## src/rtl/fproc_responder.sv

```systemverilog
//------------------------------------------------------------------------------
// fproc_responder: per-core measurement-lookup responder; each core holds one
// outstanding request and gets a one-cycle ready pulse with held result data.
// Optional macro FPROC_TIMEOUT_EN adds a per-core wait watchdog.
// Revision: 1.0
//------------------------------------------------------------------------------
`default_nettype none

module fproc_responder #(
   parameter int N_CORES        = 4,
   parameter int N_MEAS         = 8,
   parameter int DATA_WIDTH     = 32,
   parameter int FPROC_ID_WIDTH = 8,
   parameter int TIMEOUT_CYCLES = 4096
) (
   input  logic                               clk,
   input  logic                               reset,
   input  logic [N_CORES-1:0]                 fproc_en,
   input  logic [N_CORES*FPROC_ID_WIDTH-1:0]  fproc_id,
   input  logic [N_MEAS-1:0]                  meas,
   input  logic [N_MEAS-1:0]                  meas_valid,
   output logic [N_CORES-1:0]                 fproc_ready,
   output logic [N_CORES*DATA_WIDTH-1:0]      fproc_data,
   output logic [N_CORES-1:0]                 fproc_err
);

   typedef enum logic [1:0] {
      ST_IDLE = 2'd0,
      ST_WAIT = 2'd1,
      ST_RESP = 2'd2
   } state_t;

   localparam int IDX_W = (N_MEAS > 1) ? $clog2(N_MEAS) : 1;
   // One extra bit so N_MEAS itself is representable in the range check.
   localparam logic [FPROC_ID_WIDTH:0] N_MEAS_EXT = (FPROC_ID_WIDTH+1)'(N_MEAS);

`ifdef FPROC_TIMEOUT_EN
   localparam int CNT_W = $clog2(TIMEOUT_CYCLES + 1);
`else
   localparam int timeout_unused = TIMEOUT_CYCLES;
`endif

   for (genvar c = 0; c < N_CORES; c++) begin : g_core
      state_t                    state_q, state_d;
      logic [IDX_W-1:0]          idx_q, idx_d;
      logic                      ready_q, ready_d;
      logic                      err_q, err_d;
      logic [DATA_WIDTH-1:0]     data_q, data_d;
      logic [FPROC_ID_WIDTH-1:0] req_id;
      logic                      req_oob;
      logic [IDX_W-1:0]          sel_idx;
      logic                      sel_meas;
      logic                      sel_valid;
`ifdef FPROC_TIMEOUT_EN
      logic [CNT_W-1:0]          cnt_q, cnt_d;
      logic [CNT_W-1:0]          cnt_inc;
      assign cnt_inc = cnt_q + 1'b1;
`endif

      assign req_id  = fproc_id[c*FPROC_ID_WIDTH +: FPROC_ID_WIDTH];
      assign req_oob = {1'b0, req_id} >= N_MEAS_EXT;
      assign sel_idx = (state_q == ST_IDLE) ? req_id[IDX_W-1:0] : idx_q;

      // Compare-based select so no index beyond N_MEAS-1 is ever read.
      always_comb begin
         sel_meas  = 1'b0;
         sel_valid = 1'b0;
         for (int m = 0; m < N_MEAS; m++) begin
            if (sel_idx == IDX_W'(m)) begin
               sel_meas  = meas[m];
               sel_valid = meas_valid[m];
            end
         end
      end

      always_comb begin
         state_d = state_q;
         idx_d   = idx_q;
         ready_d = 1'b0;
         err_d   = 1'b0;
         data_d  = data_q;
`ifdef FPROC_TIMEOUT_EN
         cnt_d   = cnt_q;
`endif
         case (state_q)
            ST_IDLE: begin
               if (fproc_en[c]) begin
                  if (req_oob) begin
                     state_d = ST_RESP;
                     ready_d = 1'b1;
                     err_d   = 1'b1;
                     data_d  = '0;
                  end else if (sel_valid) begin
                     state_d = ST_RESP;
                     ready_d = 1'b1;
                     data_d  = {{(DATA_WIDTH-1){1'b0}}, sel_meas};
                  end else begin
                     state_d = ST_WAIT;
                     idx_d   = req_id[IDX_W-1:0];
`ifdef FPROC_TIMEOUT_EN
                     cnt_d   = '0;
`endif
                  end
               end
            end
            ST_WAIT: begin
               if (sel_valid) begin
                  state_d = ST_RESP;
                  ready_d = 1'b1;
                  data_d  = {{(DATA_WIDTH-1){1'b0}}, sel_meas};
`ifdef FPROC_TIMEOUT_EN
               end else if (cnt_inc == CNT_W'(TIMEOUT_CYCLES)) begin
                  state_d = ST_RESP;
                  ready_d = 1'b1;
                  err_d   = 1'b1;
                  data_d  = '1;
               end else begin
                  cnt_d   = cnt_inc;
`endif
               end
            end
            ST_RESP: state_d = ST_IDLE;
            default: state_d = ST_IDLE;
         endcase
      end

      always_ff @(posedge clk or negedge reset) begin
         if (!reset) begin
            state_q <= ST_IDLE;
            idx_q   <= '0;
            ready_q <= 1'b0;
            err_q   <= 1'b0;
            data_q  <= '0;
`ifdef FPROC_TIMEOUT_EN
            cnt_q   <= '0;
`endif
         end else begin
            state_q <= state_d;
            idx_q   <= idx_d;
            ready_q <= ready_d;
            err_q   <= err_d;
            data_q  <= data_d;
`ifdef FPROC_TIMEOUT_EN
            cnt_q   <= cnt_d;
`endif
         end
      end

      assign fproc_ready[c]                       = ready_q;
      assign fproc_err[c]                         = err_q;
      assign fproc_data[c*DATA_WIDTH +: DATA_WIDTH] = data_q;
   end

endmodule

`default_nettype wire

```

## config.mk

```make
export PLATFORM = ihp-sg13g2
export DESIGN_NAME = fproc_responder
export DESIGN_NICKNAME = d
export VERILOG_FILES = /design/src/rtl/fproc_responder.sv
export SDC_FILE = /design/constraint.sdc
export NUM_CORES = 1
export LEC_CHECK = 0
export ABC_AREA = 1
export BUFFER_PORTS_ARGS = -buffer_cell sg13g2_buf_2
export CAP_MARGIN = 20
export CORE_MARGIN = 24
export CORE_UTILIZATION = 53
export CTS_CLUSTER_DIAMETER = 100
export CTS_CLUSTER_SIZE = 7
export DETAILED_ROUTE_END_ITERATION = 16
export HOLD_SLACK_MARGIN = 0.05
export PLACE_DENSITY_LB_ADDON = 0.25
export SYNTH_ARGS = -nofsm -noshare
export SYNTH_HDL_FRONTEND = slang
export SYNTH_SLANG_ARGS = --single-unit
```

## constraint.sdc

```tcl
create_clock -name clk -period 2 [get_ports clk]
set_clock_uncertainty 0.15 [all_clocks]
set_input_delay 0.1 -clock clk [delete_from_list [all_inputs] [get_ports clk]]
set_output_delay 0.1 -clock clk [all_outputs]
set_load 0.05 [all_outputs]
```

### After elaboration in Yosys (flattened, before gate mapping)

Index checks and enable logic that the tools add are counted.

* ROM bits: 0
* memory bits (writable): 0
* memories kept: 0
* flip-flop bits (word level): 156
* bits in latches: 0

* div/mod/pow operators: 0
* multiplexer cells: 132
* add/subtract/negate cells: 0
* $lt $le $gt $ge: 4
* multipliers: 0
* equality and inequality tests: 40
* reductions and logical operators: 24
* bitwise gates (word level): 8
* shifts and indexed selects: 0

Operators by type and width (count)
* $mux 32: 12
* $pmux 32 s2: 4
* $mux 1: 88
* $eq 3x3->1 const B: 16
* $ge 8x4->1 const B: 4
* $mux 2: 16
* $eq 3x2->1 const B: 8
* $ne 2x2->1 const B: 8
* $pmux 2 s2: 4
* $reduce_and 2->1: 8
* $reduce_and 4->1: 4
* $eq 3x1->1 const B: 4
* $logic_not 3->1: 4
* $mux 3: 4
* $eq 2x1->1 const B: 4
* $logic_not 2->1: 4
* $not 1->1: 8
* $pmux 1 s2: 4
* $reduce_bool 2->1: 4

### Longest topological paths before layout

* word-level depth: 15
* gate-level depth with buffers: 13
* depth with buffers taken out: 13

### Worst setup path before layout

No wires, ideal clock.

* path type: register to register
* from: register g_core[1].state_q[0]
* to: register g_core[1].data_q[10]
* buffers on the path: 1
* arrival: 1.151 ns
* setup time: 0.119 ns
* clock period less this slack: 1.420 ns
* cell stages (with the launch flop): 13
* path slack: 0.580 ns
* cells stage by stage: dfrbpq_1 > nor2_2 > nor2b_2 > a21oi_2 > inv_4 > nand3_1 > nand2_2 > nor2_2 > nand2_2 > nand2_2 > nand2_2 > buf_8 > nor2b_2

* word-level cells in the longest chain between the ends: 15
* elaborated cells on any way between the ends: 26
* classes of those cells: eq/ne: 9; mux: 13; reduce/logical: 4

RTL lines
* start, declared: RTL line 44 `state_t state_q, state_d;`
* start signal, assigned: RTL line 138 `state_q <= state_d;`
* $logic_not 2->1: RTL line 62, 85
* $mux 3: RTL line 62 `assign sel_idx = (state_q == ST_IDLE) ? req_id[IDX_W-1:0] : idx_q;`
* $logic_not 3->1: RTL line 69 `if (sel_idx == IDX_W'(m)) begin`
* $mux 1 (8 in a row): RTL line 69
* $mux 32 (3 in a row)
* $pmux 32 s2: RTL line 85 `case (state_q)`
* end signal, assigned: RTL line 142 `data_q <= data_d;`
* end, declared: RTL line 48 `logic [DATA_WIDTH-1:0] data_q, data_d;`

Parallel ways exist; a longest one is shown, timed or not. The select of a mux whose other input is x is not followed.
A chain may end at the register's enable or synchronous reset.

### Worst setup path after layout

* from: input port fproc_id[12]
* to: register g_core[1].data_q[28]

* word-level cells in the longest chain between the ends: 4

RTL lines
* start, declared: RTL line 19 `input logic [N_CORES*FPROC_ID_WIDTH-1:0] fproc_id,`
* $ge 8x4->1: RTL line 61 `assign req_oob = {1'b0, req_id} >= N_MEAS_EXT;`
* $mux 32: RTL line 88 `if (req_oob) begin`
* $mux 32: RTL line 87 `if (fproc_en[c]) begin`
* $pmux 32 s2: RTL line 85

No other way between the ends. The select of a mux whose other input is x is not followed.

==> results.toml <==
[synth]
syn_area_per_cell_um2 = 19.0
synthCells = 639
synthesis.area_um2 = 12100
ys_seq_elements = 156
yosysWarnings = 1
syn-num-nets = 693
synth_cell_types = 19
yosysSeqAreaShare = 0.630

[setup_path]
slowest_delay_ns = 0.40
cp_cell_sequence = "dlygate4sd3_1 > buf_2 > nor3_1 > dlygate4sd3_1 > nand2_1 > nand2_1 > nor2_1 > dlygate4sd3_1 > inv_1 > nand2_2 > buf_2 > nor2b_2"
cp_slowest_cell = "dlygate4sd3_1"
arrival_ns = 2.00
timing.rr.start = "g_core[3].state_q[1]"
start_kind = "input port"
cp_max_fo = 7
path_common_cell = "dlygate4sd3_1"
end_kind = "flip-flop"
startpoint = "fproc_id[12]"
critPathKind = "in2reg"
worstPathRequired_ns = 2.09
ff2ff_path_depth = 11
reg2reg_slack_ns = 0.15

[clocking]
clk_latency_ns = 0.37
cts_inserted_buffers = 49
ctsRootBufferMaster = "buf_8"
htreeDepth = 5
clk_path_buf_depth = 3
cts.clk_slew.worst_paths_ns = 0.02
cts_num_sinks = 156
tritoncts = "built"

[detailed_routing]
vias_per_cell = 5.65
wl_metal3_um = 10800
drc_errors = 0
drt-metal2-wl_um = 14800
via_count = 5488
wl_per_cell_um = 27.7
drt_iter0_markers = 350
wl_metal4_um = 1360
ant_nets = 0
drt-pass1-iter-count = 4
wl_um = 26900

[timing]
finalHoldViolCount = 0
setup_violations = 0
tightest_slew_ns = 0.266
drv_fanout = 1
grt_setup_unrepaired = "yes"
drv_slew = 0
min_period_ns = 1.91
slew_headroom = 0.894
finalCritPeriodShare = 0.953
setup_tns_ns = 0
max_clock_freq_mhz = 525

[finish]
final_nets = 1024
final_util = 0.737
antenna_cells = 0
syn2layout_area_growth_pct = 35.5
final_cell_area_um2 = 16400
nFillCells = 962
drive_gt1_frac = 0.367

[hold_path]
holdPathStages = 8
hp-class = "in2reg"
hp-start = "fproc_id[7]"

[floorplanning]
tap_cells = 0
io_pins = 190
die_x_um = 199
core_area_um2 = 22300
start_util = 0.544
fp.dieH_um = 199
num_rows = 39
die_area_um2 = 39700

[power_and_ir_drop]
cellPowerDensity_nw_per_um2 = 537
p_leak_nw = 505
total_power_mw = 8.83
vdd_ir_drop_max_v = 0.0295

[placement]
hpwl_um = 19900
port_buffers = 189
gp_congestion = 0.564
post_dp_cell_area_um2 = 13900

[grt]
grt_max_degree = 17
overflow = 0
antenna_found_initial = 0
grt_pass1_wl_um = 40500
grt_pass1_vias = 5708
grtUsageTotal = 0.0905

[status]
status = "complete, but fails checks"
violations = "max-fanout violations"

[job]
drv_cap = 0
-- cells in the mapped netlist --
library cell | number | area [um2]
nor2_2 | 12 | 131
nand4_1 | 3 | 32.7
dfrbpq_1 | 156 | 7640
nor2b_1 | 74 | 671
a21oi_1 | 4 | 36.3
inv_4 | 7 | 76.2
nor3_1 | 10 | 90.7
nand2b_1 | 9 | 81.6
nand2_1 | 99 | 719
and2_1 | 4 | 36.3
nor2_1 | 42 | 305
buf_8 | 12 | 283
nand2_2 | 9 | 98.0
inv_1 | 35 | 191
a21oi_2 | 4 | 58.1
buf_1 | 8 | 58.1
nor2b_2 | 68 | 864
nand3_1 | 71 | 644
o21ai_1 | 12 | 109
-- stage by stage --
stage | instances | setup slack, ns | hold slack (ns)
2_1_floorplan | 639 | 0.580 | 0.0470
3_3_place_gp | 856 | 0.371 | 0.114
3_5_place_dp | 856 | 0.252 | 0.116
4_1_cts | 968 | 0.0247 | 0.0508
5_1_grt | 972 | -0.00294 | 0.117
6_report | 972 | 0.0946 | 0.0723
-- cells in the final DEF (no fill, tap or decap), drive strengths merged --
cell type / count
nor2: 54
dfrbpq: 156
o21ai: 12
nor3: 10
nand3: 71
nor2b: 142
nand2: 108
dlygate4sd3: 59
buf: 290
a21oi: 8
nand4: 3
inv: 46
and2: 4
nand2b: 9
-- logic make-up (layout without fill, tap and decap cells) --
family                 count (synthesis)  after routing  share of synthesized area
AOI/OAI and AO/OA                     20             20                     0.0168
buffers and inverters                 62            395                     0.0501
DFF                                  156            156                      0.630
and+or+nand+nor                      401            401                      0.303
-- routing by layer --
layer   vias up  GRT usage
Metal1     2808          -
Metal3      199      0.130
Metal5        -          0
Metal4        2    0.00834
Metal2     2479      0.236
-- final cells by class --
type | count | area (um2) | area share
clock inverters | 4 | 21.8 | 0.00132
clock buffers | 49 | 1500 | 0.0915
repair buffers | 300 | 3090 | 0.188
multi-input cells | 421 | 3910 | 0.238
inverters | 42 | 267 | 0.0162
flip-flops and latches | 156 | 7640 | 0.465
-- critical path: cells and delay by family --
kind,cells,cell delay [ns]
and+or+nand+nor,6,0.43
buffers and inverters,6,1.46
-- power breakdown --
part | total, mW | switching [mW] | internal (mW)
Sequential | 4.41 | 0.0387 | 4.37
Combinational | 1.01 | 0.628 | 0.386
Clock | 3.41 | 1.03 | 2.37
-- final timing paths --
check / end
max: g_core[1].data_q[28]
min reg2reg: g_core[0].data_q[7]
max in group asynchronous: g_core[1].data_q[23]
max reg2reg: g_core[3].idx_q[1]
min in group asynchronous: g_core[0].data_q[6]
min: g_core[0].data_q[0]
-- repair_timing --
item | in CTS | in global routing
resized for setup | 0 | 19
endpoints found under the hold margin | 46 | 0
hold buffers | 59 | 0
setup buffers | 0 | 4
endpoints found under the setup margin | 0 | 44
-- state kept, by name (all words and copies together), names as in the netlist --
name / flops
g_core.data_q: 128
g_core.idx_q: 12
g_core.state_q: 8
g_core.err_q: 4
g_core.ready_q: 4
No activity file was read; power rests on OpenSTA's default activity.
